**src/rtl/dlx_pkg.sv**
```systemverilog
// rtl/dlx_pkg.sv - DLX opcode/func constants and encoder enums shared with the decoder
package dlx_pkg;

  localparam logic [5:0] ALU_OP = 6'h00;
  localparam logic [5:0] J      = 6'h02;
  localparam logic [5:0] JAL    = 6'h03;
  localparam logic [5:0] BEQZ   = 6'h04;
  localparam logic [5:0] BNEZ   = 6'h05;
  localparam logic [5:0] ADDI   = 6'h08;
  localparam logic [5:0] SUBI   = 6'h0A;
  localparam logic [5:0] ANDI   = 6'h0C;
  localparam logic [5:0] ORI    = 6'h0D;
  localparam logic [5:0] XORI   = 6'h0E;
  localparam logic [5:0] LHI    = 6'h0F;
  localparam logic [5:0] LW     = 6'h23;
  localparam logic [5:0] SW     = 6'h2B;

  localparam logic [5:0] FUNC_SLL = 6'h04;
  localparam logic [5:0] FUNC_SRL = 6'h06;
  localparam logic [5:0] FUNC_ADD = 6'h20;
  localparam logic [5:0] FUNC_SUB = 6'h22;
  localparam logic [5:0] FUNC_AND = 6'h24;
  localparam logic [5:0] FUNC_OR  = 6'h25;
  localparam logic [5:0] FUNC_XOR = 6'h26;

  typedef enum logic [2:0] {
    KIND_R    = 3'd0,
    KIND_I    = 3'd1,
    KIND_J    = 3'd2,
    KIND_LI32 = 3'd3,
    KIND_NOP  = 3'd4
  } kind_e;

  typedef enum logic [1:0] {
    ST_EMPTY = 2'd0,
    ST_FULL  = 2'd1,
    ST_PEND  = 2'd2
  } enc_state_e;

endpackage

```
**src/rtl/dlx_field_pack.sv**
```systemverilog
// rtl/dlx_field_pack.sv - combinational packer from descriptor to one or two DLX words
module dlx_field_pack
  import dlx_pkg::*;
(
  input  logic [2:0]  kind_i,
  input  logic [5:0]  opcode_i,
  input  logic [5:0]  func_i,
  input  logic [4:0]  rs1_i,
  input  logic [4:0]  rs2_i,
  input  logic [4:0]  rd_i,
  input  logic [31:0] imm_i,
  output logic [31:0] word0_o,
  output logic [31:0] word1_o,
  output logic        two_words_o,
  output logic        imm_err_o,
  output logic        kind_err_o
);

  always_comb begin
    word0_o     = '0;
    word1_o     = '0;
    two_words_o = 1'b0;
    imm_err_o   = 1'b0;
    kind_err_o  = 1'b0;
    case (kind_e'(kind_i))
      KIND_R: word0_o = {ALU_OP, rs1_i, rs2_i, rd_i, 5'd0, func_i};
      KIND_I: begin
        word0_o   = {opcode_i, rs1_i, rd_i, imm_i[15:0]};
        imm_err_o = !((imm_i[31:16] == 16'h0000) || (imm_i[31:16] == 16'hFFFF));
      end
      KIND_J: begin
        // Offset must sign-extend from bit 25, so bits 31..25 all agree.
        word0_o   = {opcode_i, imm_i[25:0]};
        imm_err_o = !((imm_i[31:25] == 7'h00) || (imm_i[31:25] == 7'h7F));
      end
      KIND_LI32: begin
        word0_o     = {LHI, 5'd0, rd_i, imm_i[31:16]};
        word1_o     = {ORI, rd_i, rd_i, imm_i[15:0]};
        two_words_o = (imm_i[15:0] != 16'h0000);
      end
      KIND_NOP: word0_o = '0;
      default:  kind_err_o = 1'b1;
    endcase
  end

endmodule

```
**src/rtl/dlx_instr_encoder.sv**
```systemverilog
// rtl/dlx_instr_encoder.sv - streaming DLX encoder: handshake FSM, output word, address and count
module dlx_instr_encoder
  import dlx_pkg::*;
#(
  parameter int          COUNT_W    = 16,
  parameter logic [31:0] RESET_ADDR = 32'h0000_0000
) (
  input  logic               clk,
  input  logic               rst_n,
  input  logic               start,
  input  logic [31:0]        base_addr,
  input  logic               in_valid,
  output logic               in_ready,
  input  logic [2:0]         in_kind,
  input  logic [5:0]         in_opcode,
  input  logic [5:0]         in_func,
  input  logic [4:0]         in_rs1,
  input  logic [4:0]         in_rs2,
  input  logic [4:0]         in_rd,
  input  logic [31:0]        in_imm,
  output logic               out_valid,
  input  logic               out_ready,
  output logic [0:31]        out_instr,
  output logic [31:0]        out_addr,
  output logic [COUNT_W-1:0] count,
  output logic               imm_err,
  output logic               kind_err
);

  enc_state_e         state_q, state_d;
  logic [31:0]        instr_q, instr_d;
  logic [31:0]        pend_q, pend_d;
  logic [31:0]        addr_q, addr_d;
  logic [COUNT_W-1:0] count_q, count_d;
  logic               imm_err_q, imm_err_d;
  logic               kind_err_q, kind_err_d;

  logic [31:0] pk_word0, pk_word1;
  logic        pk_two, pk_imm_err, pk_kind_err;
  logic        accept, xfer;

  dlx_field_pack u_pack (
    .kind_i      (in_kind),
    .opcode_i    (in_opcode),
    .func_i      (in_func),
    .rs1_i       (in_rs1),
    .rs2_i       (in_rs2),
    .rd_i        (in_rd),
    .imm_i       (in_imm),
    .word0_o     (pk_word0),
    .word1_o     (pk_word1),
    .two_words_o (pk_two),
    .imm_err_o   (pk_imm_err),
    .kind_err_o  (pk_kind_err)
  );

  assign in_ready  = !start && ((state_q == ST_EMPTY) || ((state_q == ST_FULL) && out_ready));
  assign out_valid = (state_q != ST_EMPTY);
  assign accept    = in_valid && in_ready;
  assign xfer      = out_valid && out_ready;

  always_comb begin
    state_d    = state_q;
    instr_d    = instr_q;
    pend_d     = pend_q;
    addr_d     = addr_q;
    count_d    = count_q;
    imm_err_d  = imm_err_q;
    kind_err_d = kind_err_q;

    if (xfer) begin
      addr_d  = addr_q + 32'd4;
      count_d = count_q + COUNT_W'(1);
    end

    case (state_q)
      ST_EMPTY: begin
        if (start) begin
          addr_d     = base_addr;
          count_d    = '0;
          imm_err_d  = 1'b0;
          kind_err_d = 1'b0;
        end
      end
      ST_FULL: if (out_ready) state_d = ST_EMPTY;
      ST_PEND: begin
        if (out_ready) begin
          instr_d = pend_q;
          state_d = ST_FULL;
        end
      end
      default: state_d = ST_EMPTY;
    endcase

    // A new descriptor overrides the drain decision above, giving 1 word/cycle.
    if (accept) begin
      instr_d    = pk_word0;
      pend_d     = pk_word1;
      state_d    = pk_two ? ST_PEND : ST_FULL;
      imm_err_d  = imm_err_q | pk_imm_err;
      kind_err_d = kind_err_q | pk_kind_err;
    end
  end

  always_ff @(posedge clk) begin
    if (!rst_n) begin
      state_q    <= ST_EMPTY;
      instr_q    <= '0;
      pend_q     <= '0;
      addr_q     <= RESET_ADDR;
      count_q    <= '0;
      imm_err_q  <= 1'b0;
      kind_err_q <= 1'b0;
    end else begin
      state_q    <= state_d;
      instr_q    <= instr_d;
      pend_q     <= pend_d;
      addr_q     <= addr_d;
      count_q    <= count_d;
      imm_err_q  <= imm_err_d;
      kind_err_q <= kind_err_d;
    end
  end

  assign out_instr = instr_q;
  assign out_addr  = addr_q;
  assign count     = count_q;
  assign imm_err   = imm_err_q;
  assign kind_err  = kind_err_q;

endmodule

```
**config.mk**
```make
export PLATFORM = ihp-sg13g2
export DESIGN_NAME = dlx_instr_encoder
export DESIGN_NICKNAME = d
export VERILOG_FILES = /design/src/rtl/dlx_pkg.sv /design/src/rtl/dlx_field_pack.sv /design/src/rtl/dlx_instr_encoder.sv
export SDC_FILE = /design/constraint.sdc
export NUM_CORES = 1
export LEC_CHECK = 0
export BUFFER_PORTS_ARGS = -buffer_cell sg13g2_buf_2
export CORE_MARGIN = 20
export CORE_UTILIZATION = 45
export CTS_CLUSTER_DIAMETER = 80
export CTS_CLUSTER_SIZE = 8
export DETAILED_ROUTE_END_ITERATION = 12
export PLACE_DENSITY_LB_ADDON = 0.15
export SLEW_MARGIN = 20
export SYNTH_ARGS = -nofsm -noshare
export SYNTH_HDL_FRONTEND = slang
export SYNTH_SLANG_ARGS = --single-unit
```
**constraint.sdc**
```tcl
create_clock -name clk -period 1.5 [get_ports clk]
set_input_delay 0.075 -clock clk [delete_from_list [all_inputs] [get_ports clk]]
set_output_delay 0.075 -clock clk [all_outputs]
set_load 0.02 [all_outputs]
```
==> impl_results.md, run 1 <==
- Outcome: finished, violations left
- Failing checks: fanout limit
- Post-place setup slack: 0.0848 ns
- Worst Hold Class: primary input to register
- Seq. cell area: 5190 um2
- Non-filler cells, final: 1051
- Achievable frequency: 693 MHz
- Leak: 567 nW
- H-tree levels: 4
- Overall global routing resource usage: 0.101
- Tap Cells: 0
- Synth warnings: 1
- Area grow syn2layout: 41.1%
- RR Endpoint: out_addr[29]
- Diodes inserted: 0
- Hold_sp: base_addr[15]
- Setup repair after global routing missed its margin: false
- Synth Cell Area: 10500 um2
- Tmin final: 1.44 ns
- DP Cell Count: 970
- WHS Endpoint: out_addr[15]
- Slew Limit Fails: 0
- Initial antenna violation count: 0
- Die Ht: 193 um
- Worst Tran Pin Value: 0.319 ns
- CORE AREA: 22400 um2
- Worst path required time: 1.67 ns
- Share of cells above drive strength 1: 0.205
- Die area: 37100 um2
- Synth unique cells: 31
- MaxCap Viol Count: 0
- Synth Register Bits: 106
- Initial core utilization: 0.468
- Final worst slack: 0.0576 ns
- Gr ovfl total: 0
- Largest net degree at the start of global routing: 17
- Vias per std cell: 5.70
- Tcrit/Tclk final: 0.962
- I/O pin cnt: 183
- Setup bufs post-CTS: 0
- Critical Path Max Stage Delay: 0.22 ns
- R2R Setup Slk: 0.06 ns
- Clock Latency Late Sink: 0.30 ns
- TNS Setup: 0 ns
- Worst VDD drop: 6.81 mV
- Area leader, netlist: dfrbpq_1
- Seq/Total Area, Yosys: 0.495
- Drt pass-1 iters: 4
- Worst path arrival time: 1.61 ns
- Cell Rows: 39
- Max-fanout violation count: 1
- Critical path's slowest cell: dfrbpq_1
- Sinks on the clock net: 106
- Routed Antenna Nets: 0
- Port bufs: 182
- Vias in the first global route: 6119
- Fillers: 1149
- Top cells by area, synth: dfrbpq_1 50%, a21oi_1 7.6%, o21ai_1 5.5%
- Dpl hpwl: 22500 um
- Metal4 wire len: 973 um
- Crit path cell chain: and4_1, nand4_1, buf_2, buf_1, nor4_1, xnor2_1, a21oi_1
- DRC: 0
- Worst Reg-to-Reg Cells: 7
- Routed WL per cell: 26.7 um
- Clock skew: 0.00458 ns
- WL final: 28100 um
- Setup Viol. Count Final: 0
- Metal2 Wirelength: 14700 um
- Horiz. Die Dim: 193 um
- First-pass GRT wire length: 42300 um
- Relative slew slack: 0.873
- Average size of a mapped cell: 16.0 um2
- Crit path launch type: register
- Critical path class: register to register
- Share of the synthesized area in the top cell type: 0.495
- Hold Path Cell Cnt: 3
- Fin. Hold Viols: 0
- Pwr per Cell Area: 495 nW/um2
- Reg2reg start: out_addr[13]
- Multi-input gate area: 4750 um2
- CTS buffer count: 17
- Clock tree buffer depth: 2
- DR vias: 5995
- Gpl congestion: 0.585
- Starting DRT DRC Count: 388
- Critical Path Fanout Max: 8
- Clk root buf: buf_8
- CTS tree: built
- Metal3 wire length: 12400 um
- Critical path endpoint category: register
- Worst Path Buf+Inv: 2
- Clock slew at reported path FFs: 0.03 ns
- Crit path max-delay family: simple AND/OR/NAND/NOR gates
- Total Nets Final: 1146
- Mapped Cells: 657
- Main flop type after synthesis: dfrbpq_1
==> layout by cell type (no fill, tap or decap), drive strengths merged, types with 19 or more instances in the layout <==
master	Yosys	final
o21ai	64	64
inv	17	23
nor2	52	52
a22oi	36	36
and2	27	27
nor4	19	19
dfrbpq	106	106
xor2	23	23
a21oi	88	88
buf	51	276
nand2	60	60
xnor2	21	21
tiehi	1	106
dlygate4sd3	0	58
==> cell families (layout without fill, tap and decap cells) <==
kind of cell	after synthesis	after routing	share of synthesized area
flip-flops	106	106	0.495
AND/OR/NAND/NOR	231	231	0.196
XOR/XNOR	44	44	0.0609
buffers and inverters	68	357	0.0521
multiplexers	3	3	0.00519
other	1	106	0.000692
AO/OA/AOI/OAI	204	204	0.190
==> timing repair <==
item                                   4_1_cts  5_1_grt
setup endpoints to repair                    0        2
endpoints found under the hold margin       58        0
hold buffers                                58        0
gates resized for setup                      0        2
==> state kept, by name (all words and copies together), names as in the netlist <==
register,cells
out_addr,32
out_instr,32
pend_q,22
count,16
state_q,2
imm_err,1
kind_err,1
==> power by group <==
group          switching [W]  internal [W]
registers          0.0000776       0.00400
clock network       0.000822       0.00161
logic               0.000460      0.000362
==> tightest hold or removal path, stage by stage <==
cell    delay, ns
buf_2        0.06
nor2_1       0.09
nor3_1       0.06
==> metal layers <==
layer   share of wire  GRT usage
Metal2           0.52      0.256
Metal3           0.44      0.159
Metal4          0.035          0
Metal5        0.00036          0
==> synth_stat cells, types with 2 or more instances <==
library cell	count
nor4_2	3
and4_1	7
buf_8	2
buf_1	36
mux2_1	3
nor2_1	52
nor2b_1	9
o21ai_1	64
buf_4	5
a21oi_1	88
buf_2	8
xor2_1	23
nand4_1	16
and2_1	27
a21o_1	5
nand3_1	16
xnor2_1	21
a22oi_1	36
nor3_1	16
nor4_1	16
a221oi_1	11
and3_1	4
nand2_1	60
inv_1	17
dfrbpq_1	106
==> final cells by class <==
type,instances,share of cell area
inverters,17,0.00625
clock buffers,17,0.0506
tie cells,106,0.0520
flip-flops and latches,106,0.351
clock inverters,6,0.00221
multi-input cells,482,0.321
repair buffers,317,0.217
==> how the worst max path moves through the flow <==
stage	startpoint	end	slack (ns)	depth (start not counted)
2_1_floorplan	out_addr[13]	out_addr[27]	0.29	6
3_5_place_dp	out_addr[13]	out_addr[29]	0.08	7
5_1_grt	out_addr[13]	out_addr[29]	0.003	7
6_report	out_addr[13]	out_addr[29]	0.06	7
3_3_place_gp	out_addr[13]	out_addr[28]	0.14	7
4_1_cts	out_addr[13]	out_addr[29]	0.06	7
==> stage by stage <==
| stage | power, W | hold WS, ns | cell area (um2) | util |
|---|---|---|---|---|
| 4_1_cts | 0.00737 | 0.00112 | 14800 | 0.659 |
| 3_5_place_dp | 0.00483 | 0.247 | 13100 | 0.582 |
| 6_report | 0.00733 | 0.0306 | 14800 | 0.660 |
| 3_3_place_gp | 0.00481 | 0.246 | 13100 | 0.582 |
| 2_1_floorplan | 0.00447 | 0.181 | 11200 | - |
| 5_1_grt | 0.00756 | 0.0204 | 14800 | 0.660 |
No activity file was read; power rests on OpenSTA's default activity.
==> run 2, diff against run 1 <==
--- a/config.mk
+++ b/config.mk
@@ -5,6 +5,7 @@
 export SDC_FILE = /design/constraint.sdc
 export NUM_CORES = 1
 export LEC_CHECK = 0
+export ABC_AREA = 1
 export BUFFER_PORTS_ARGS = -buffer_cell sg13g2_buf_2
 export CORE_MARGIN = 20
 export CORE_UTILIZATION = 45
==> impl_results.md, run 2 <==
- Non-filler cells, final: 1108 (was 1051)
- Setup Viol. Count Final: 5 (was 0)
- Routed Antenna Nets: 0 (unchanged)
- Critical path's slowest cell: dfrbpq_1 (unchanged)
- CTS tree: built (unchanged)
- Critical path class: register to register (unchanged)
- Share of the synthesized area in the top cell type: 0.518 (was 0.495)
- Area leader, netlist: dfrbpq_1 (unchanged)
- CORE AREA: 21400 um2 (was 22400 um2)
- DR vias: 5841 (was 5995)
- DP Cell Count: 998 (was 970)
- Share of cells above drive strength 1: 0.221 (was 0.205)
- Post-synthesis simple-gate area fraction: 0.195 (was 0.196)
- Starting DRT DRC Count: 346 (was 388)
- Max-fanout violation count: 1 (unchanged)
- Clock Latency Late Sink: 0.30 ns (about the same)
- Sequential power share: 0.552 (was 0.556)
- Clock slew at reported path FFs: 0.03 ns (about the same)
- Clock tree buffer depth: 2 (unchanged)
- Area grow syn2layout: 47.3% (was 41.1%)
- Initial antenna violation count: 0 (unchanged)
- Synth Register Bits: 106 (unchanged)
- Overall global routing resource usage: 0.0985 (was 0.101)
- Mapped Cells: 669 (was 657)
- Dpl hpwl: 21000 um (was 22500 um)
- Top cells by area, synth: dfrbpq_1 52%, a21oi_1 9.6%, nand2_1 7.0% (was dfrbpq_1 50%, a21oi_1 7.6%, o21ai_1 5.5%)
- Tap Cells: 0 (unchanged)
- Worst Tran Pin Value: 0.241 ns (was 0.319 ns)
- Failing checks: fanout limit, setup timing (was fanout limit)
- P_int: 0.00601 W (was 0.00597 W)
- Die Ht: 189 um (was 193 um)
- Port bufs: 182 (unchanged)
- Synth warnings: 1 (unchanged)
- Switch Pwr: 0.00134 W (was 0.00136 W)
- Crit path launch type: register (unchanged)
- Tmin final: 1.58 ns (was 1.44 ns)
- Switching power share of the total: 0.182 (was 0.186)
- Sinks on the clock net: 106 (unchanged)
- Drt pass-1 iters: 5 (was 4)
- Tcrit/Tclk final: 1.05 (was 0.962)
- Largest net degree at the start of global routing: 17 (unchanged)
- Main flop type after synthesis: dfrbpq_1 (unchanged)
- Final instance area: 14800 um2 (about the same)
- Initial core utilization: 0.469 (was 0.468)
- Most common cell after layout, fill and taps aside: buf_2 (unchanged)
- Crit path cell chain: nor2_2, buf_1, nor3_2, nand4_1, nor3_2, nand3_1, nor3_2, nand3_1, nor3_2, nand2_2, nand2b_2, nor2b_2 (was and4_1, nand4_1, buf_2, buf_1, nor4_1, xnor2_1, a21oi_1)
- Mux contribution to synthesized area: 0 (was 0.00519)
- Average size of a mapped cell: 15.0 um2 (was 16.0 um2)
- Clock skew: 0.00523 ns (was 0.00458 ns)
- MaxCap Viol Count: 0 (unchanged)
- Final worst slack: -0.0771 ns (was 0.0576 ns)
- Gr ovfl total: 0 (unchanged)
- Slew Limit Fails: 0 (unchanged)
- Critical Path Fanout Max: 4 (was 8)
- Fin. Hold Viols: 0 (unchanged)
- TNS Setup: -0.143 ns (was 0 ns)
- Relative slew slack: 0.904 (was 0.873)
- CTS buffer count: 17 (unchanged)
- Worst Hold Class: primary input to register (unchanged)
- Critical Path Max Stage Delay: 0.19 ns (was 0.22 ns)
- Fillers: 1053 (was 1149)
- Cell Rows: 38 (was 39)
- Diodes inserted: 0 (unchanged)
- Largest family of logic cells by synthesized area: simple AND/OR/NAND/NOR gates (unchanged)
- Clock power frac: 0.338 (was 0.332)
- I/O pin cnt: 183 (unchanged)
- H-tree levels: 4 (unchanged)
- Combinational share of power: 0.110 (was 0.112)
- DRC: 0 (unchanged)
- Worst path arrival time: 1.76 ns (was 1.61 ns)
- Gpl congestion: 0.603 (was 0.585)
- Seq/Total Area, Yosys: 0.518 (was 0.495)
- Leak: 510 nW (was 567 nW)
- Total Nets Final: 1196 (was 1146)
- Complex-gate fraction of the synthesized area: 0.193 (was 0.190)
- Setup repair after global routing missed its margin: true (was false)
- Synth Cell Area: 10000 um2 (was 10500 um2)
- First-pass GRT wire length: 40100 um (was 42300 um)
- CP most frequent cell: nor3_2
- Die area: 35800 um2 (was 37100 um2)
- WL final: 26500 um (was 28100 um)
- Pwr per Cell Area: 498 nW/um2 (was 495 nW/um2)
- Post-synthesis xor/xnor area fraction: 0.0261 (was 0.0609)
- Worst hold margin: 0.0150 ns (was 0.0306 ns)
- Worst VDD drop: 5.86 mV (was 6.81 mV)
- Worst path required time: 1.68 ns (was 1.67 ns)
- Vias per std cell: 5.27 (was 5.70)
- Critical path endpoint category: register (unchanged)
- Top cells by count, synth: 106 x a21oi_1, 106 x dfrbpq_1, 96 x nand2_1 (was 106 x dfrbpq_1, 88 x a21oi_1, 64 x o21ai_1)
- Achievable frequency: 634 MHz (was 693 MHz)
- Outcome: finished, violations left (unchanged)
- Placed cell areas: 12800 um2 (was 13100 um2)
- Horiz. Die Dim: 189 um (was 193 um)
- Routed WL per cell: 23.9 um (was 26.7 um)
- Clk root buf: buf_8 (unchanged)
- Synth unique cells: 33 (was 31)
- Most frequent cells in the layout: 193 x buf_2, 106 x tiehi, 104 x a21oi_1, 103 x dfrbpq_1, 94 x nand2_1 (was 191 x buf_2, 106 x dfrbpq_1, 106 x tiehi, 88 x a21oi_1, 65 x buf_1)
- Vias in the first global route: 5951 (was 6119)
==> run 2: cell types whose count changed in the layout (fill, tap and decap cells not counted), sizes merged, moves of 14 or more <==
| cell | delta |
|---|---|
| inv | +56 |
| buf | +30 |
| nand2 | +38 |
| xor2 | -18 |
| a22oi | -14 |
| and2 | -25 |
| a21oi | +19 |
==> run 2: cells by family after synthesis <==
kind of cell / Yosys count
simple gates: 232
xor+xnor: 18
compound gates: 204
buf+inv: 108
flops: 106
other cells: 1
==> run 2: worst max-delay path, delay by kind of cell (launching register included) <==
family                 cells  cell delay (ns)
and+or+nand+nor           11             1.21
buffers and inverters      1             0.08
DFF                        1             0.19
==> run 2: routing by layer <==
| metal | track usage | share of wire | wire, um | vias up |
|---|---|---|---|---|
| Metal2 | 0.240 | 0.52 | 13700 | 2601 |
| Metal4 | 0 | 0.027 | 722 | 0 |
| Metal5 | 0 | 0 | 0 | - |
| Metal1 | - | - | - | 3117 |
| Metal3 | 0.162 | 0.46 | 12100 | 123 |
==> run 2: worst paths after layout <==
path	startpoint	endpoint	slack (ns)	cells past startpoint
worst max-delay path	state_q[0]	count[15]	-0.08	12
worst min-delay path	in_opcode[1]	out_instr[4]	0.01	3
worst max register to register	state_q[0]	count[15]	-0.08	12
worst min register to register	out_instr[13]	out_instr[13]	0.30	2
==> run 2: through the flow <==
| stage | setup slack, ns | util | total power (W) |
|---|---|---|---|
| after floorplan | -0.0716 | - | 0.00444 |
| after global placement | 0.00662 | 0.598 | 0.00478 |
| after detailed placement | -0.0535 | 0.598 | 0.00478 |
| after CTS | -0.0107 | 0.688 | 0.00739 |
| after global routing | -0.162 | 0.691 | 0.00758 |
| final | -0.0771 | 0.691 | 0.00735 |
==> run 2: final cells by class <==
type                       count  area [um2]  share of cell area
clock buffer                  24         800              0.0542
clock inverter                 6        32.7             0.00221
inverter                      73         414              0.0280
multi-input combinational    454        4190               0.284
sequential                   106        5200               0.352
tie                          106         769              0.0521
timing repair buffer         339        3360               0.227
==> run 2: power groups by stage <==
stage	Clock [W]	Sequential (W)	Combinational [W]
3_3_place_gp	0	0.00409	0.000690
3_5_place_dp	0	0.00409	0.000692
5_1_grt	0.00263	0.00407	0.000887
6_report	0.00248	0.00406	0.000812
2_1_floorplan	0	0.00415	0.000284
4_1_cts	0.00254	0.00406	0.000797
==> run 2: what timing repair did <==
action | CTS | global route
hold buffers | 57 | 0
endpoints found under the setup margin | 6 | 66
endpoints found under the hold margin | 57 | 0
setup buffers | 19 | 6
resized for setup | 5 | 12
pin swaps | 4 | 9
==> run 3, diff against run 2 <==
--- a/config.mk
+++ b/config.mk
@@ -16,4 +16,5 @@
 export SLEW_MARGIN = 20
 export SYNTH_ARGS = -nofsm -noshare
 export SYNTH_HDL_FRONTEND = slang
+export SYNTH_HIERARCHICAL = 1
 export SYNTH_SLANG_ARGS = --single-unit
==> constraint.sdc (replaced) <==
create_clock -name clk -period 1.89 [get_ports clk]
set_input_delay 0.0945 -clock clk [delete_from_list [all_inputs] [get_ports clk]]
set_output_delay 0.0945 -clock clk [all_outputs]
set_load 0.02 [all_outputs]
==> impl_results.md, run 3 <==
- Count leader, synth: nand2_1
- Diodes inserted: 0 (unchanged)
- Port bufs: 182 (unchanged)
- DRC: 0 (unchanged)
- Gpl congestion: 0.601 (was 0.603)
- Synth unique cells: 31 (was 33)
- Switch Pwr: 0.00142 W (was 0.00134 W)
- Worst path required time: 2.13 ns (was 1.68 ns)
- Fillers: 1269 (was 1053)
- Clk root buf: buf_8 (unchanged)
- Seq. cell area: 5680 um2 (was 5200 um2)
- WL final: 29600 um (was 26500 um)
- Worst Hold Class: primary input to register (unchanged)
- CTS buffer count: 49 (was 17)
- Clock tree buffer depth: 3 (was 2)
- Tmin final: 1.75 ns (was 1.58 ns)
- Crit path launch type: register (unchanged)
- Combinational share of power: 0.082 (was 0.110)
- Share of the synthesized area in the top cell type: 0.489 (was 0.518)
- Die area: 40300 um2 (was 35800 um2)
- Gr ovfl total: 0 (unchanged)
- Most common cell after layout, fill and taps aside: buf_2 (unchanged)
- R2R Setup Slk: 0.14 ns (was -0.08 ns)
- Fin. Hold Viols: 0 (unchanged)
- Main flop type after synthesis: dfrbpq_1 (unchanged)
- Starting DRT DRC Count: 290 (was 346)
- Die Ht: 201 um (was 189 um)
- Final worst slack: 0.141 ns (was -0.0771 ns)
- Worst Tran Pin Value: 0.312 ns (was 0.241 ns)
- Sinks on the clock net: 116 (was 106)
- Top cells by area, synth: dfrbpq_1 49%, a21oi_1 10%, nand2_1 8.5% (was dfrbpq_1 52%, a21oi_1 9.6%, nand2_1 7.0%)
- Drt pass-1 iters: 4 (was 5)
- Tcrit/Tclk final: 0.926 (was 1.05)
- Final instance area: 16600 um2 (was 14800 um2)
- Setup Viol. Count Final: 0 (was 5)
- Critical path class: register to register (unchanged)
- Slew Limit Fails: 0 (unchanged)
- Initial core utilization: 0.468 (was 0.469)
- Max-fanout violation count: 1 (unchanged)
- Critical Path Fanout Max: 8 (was 4)
- DR vias: 6574 (was 5841)
- Worst Setup EP: out_addr[24] (was count[15])
- Worst path arrival time: 1.99 ns (was 1.76 ns)
- Reg2reg start: state_q[1] (was state_q[0])
- Area grow syn2layout: 42.7% (was 47.3%)
- Clock skew: 0.00478 ns (was 0.00523 ns)
- Pwr per Cell Area: 462 nW/um2 (was 498 nW/um2)
- Total Nets Final: 1346 (was 1196)
- Sequential power share: 0.459 (was 0.552)
- Horiz. Die Dim: 201 um (was 189 um)
- Worst Reg-to-Reg Cells: 8 (was 12)
- Synth warnings: 4 (was 1)
- Most frequent cells in the layout: 184 x buf_2, 135 x nand2_1, 132 x a21oi_1, 116 x tiehi (was 193 x buf_2, 106 x tiehi, 104 x a21oi_1, 103 x dfrbpq_1, 94 x nand2_1)
- Non-filler cells, final: 1257 (was 1108)
- Share of cells above drive strength 1: 0.206 (was 0.221)
- Failing checks: fanout limit (was fanout limit, setup timing)
- Initial antenna violation count: 0 (unchanged)
- Top cells by count, synth: 136 x nand2_1, 132 x a21oi_1, 116 x dfrbpq_1 (was 106 x a21oi_1, 106 x dfrbpq_1, 96 x nand2_1)
- RR Endpoint: out_addr[24] (was count[15])
- Switching power share of the total: 0.185 (was 0.182)
- Multi-input gate area: 4920 um2 (was 4190 um2)
- Worst hold margin: 0.0159 ns (was 0.0150 ns)
- First-pass GRT wire length: 44300 um (was 40100 um)
- Outcome: finished, violations left (unchanged)
- CORE AREA: 24800 um2 (was 21400 um2)
- Clock Latency Late Sink: 0.37 ns (was 0.30 ns)
- Routed WL per cell: 23.6 um (was 23.9 um)
- CP startpoint: state_q[1] (was state_q[0])
- Seq/Total Area, Yosys: 0.489 (was 0.518)
- Synth Register Bits: 116 (was 106)
- Cell Rows: 41 (was 38)
- Vias per std cell: 5.23 (was 5.27)
- Relative slew slack: 0.876 (was 0.904)
- Tap Cells: 0 (unchanged)
- Critical path endpoint category: register (unchanged)
- P_int: 0.00624 W (was 0.00601 W)
- TNS Setup: 0 ns (was -0.143 ns)
- Routed Antenna Nets: 0 (unchanged)
- DP Cell Count: 1139 (was 998)
- Post-place setup slack: 0.116 ns (was -0.0535 ns)
- Clock slew at reported path FFs: 0.02 ns (was 0.03 ns)
- Area leader, netlist: dfrbpq_1 (unchanged)
- H-tree levels: 5 (was 4)
- MaxCap Viol Count: 0 (unchanged)
- Average size of a mapped cell: 14.1 um2 (was 15.0 um2)
- Leak: 624 nW (was 510 nW)
- Overall global routing resource usage: 0.0976 (was 0.0985)
- Achievable frequency: 572 MHz (was 634 MHz)
- Placed cell areas: 14200 um2 (was 12800 um2)
- Mapped Cells: 827 (was 669)
- I/O pin cnt: 183 (unchanged)
- Largest net degree at the start of global routing: 17 (unchanged)
- Synth Cell Area: 11600 um2 (was 10000 um2)
- Worst VDD drop: 27.3 mV (was 5.86 mV)
- Clock power frac: 0.459 (was 0.338)
- Vias in the first global route: 6731 (was 5951)
- Dpl hpwl: 22900 um (was 21000 um)
- CTS tree: built (unchanged)
-- run 3: cell types whose count changed after synthesis, sizes merged, moves of 5 or more --
cell,before,now
a22oi,22,17
nand2,98,140
inv,73,106
nor2,49,60
a21oi,107,132
dfrbpq,106,116
xor2,5,11
buf,35,53
a221oi,7,0
o21ai,67,86
-- run 3: layout make-up --
cell class	count	area share
repair buffers	305	0.179
inverters	106	0.0353
multi-input cells	550	0.297
clock buffers	49	0.0907
tie cells	119	0.0521
flip-flops and latches	116	0.343
clock inverters	12	0.00394
-- run 3: cell families (layout without fill, tap and decap cells) --
| family | count (synthesis) | in the layout | synth area share |
|---|---|---|---|
| simple gates | 288 | 288 | 0.204 |
| compound gates | 239 | 239 | 0.190 |
| buf+inv | 159 | 472 | 0.0873 |
| flops | 116 | 116 | 0.489 |
| xor+xnor | 23 | 23 | 0.0287 |
| other cells | 2 | 119 | 0.00125 |
-- run 3: what timing repair did --
action,4_1_cts,5_1_grt
gates resized for setup,0,3
setup buffers,0,13
endpoints found under the hold margin,40,0
hold buffers,44,0
endpoints found under the setup margin,0,8
-- run 3: metal layers --
metal	routed length (um)	part of all wire	global-route usage
Metal5	0	0	0
Metal3	13800	0.47	0.165
Metal4	648	0.022	0.000667
Metal2	15100	0.51	0.232
-- run 3: through the flow --
| stage | power (W) | utilization |
|---|---|---|
| floorplan | 0.00384 | - |
| global placement | 0.00410 | 0.571 |
| detailed placement | 0.00410 | 0.571 |
| CTS | 0.00769 | 0.663 |
| global route | 0.00791 | 0.668 |
| finish | 0.00766 | 0.668 |
-- run 3: critical path: stages (launching register included) --
cell	delay (ns)
dfrbpq_2	0.20
nor2_2	0.11
nand2_1	0.23
buf_1	0.20
buf_1	0.15
buf_1	0.17
o21ai_1	0.12
dlygate4sd3_1	0.41
a21oi_1	0.03
-- run 3: how the worst min path moves through the flow --
| stage | from | end | slack [ns] | cells after the start |
|---|---|---|---|---|
| floorplan | base_addr[4] | out_addr[4] | 0.20 | 2 |
| detailed placement | base_addr[27] | out_addr[27] | 0.28 | 3 |
| CTS | in_imm[4] | pend_q[4] | 0.0008 | 5 |
| global route | in_imm[4] | pend_q[4] | 0.01 | 5 |
| finish | in_opcode[4] | out_instr[1] | 0.02 | 4 |
| global placement | out_addr[0] | out_addr[0] | 0.28 | 2 |
-- run 3: power by group through the flow --
stage / registers, W / logic (W) / clock network, W
final: 0.00352 / 0.000630 / 0.00352
after global routing: 0.00352 / 0.000696 / 0.00369
after CTS: 0.00352 / 0.000625 / 0.00355
after detailed placement: 0.00354 / 0.000565 / 0
after global placement: 0.00354 / 0.000563 / 0
after floorplan: 0.00358 / 0.000258 / 0
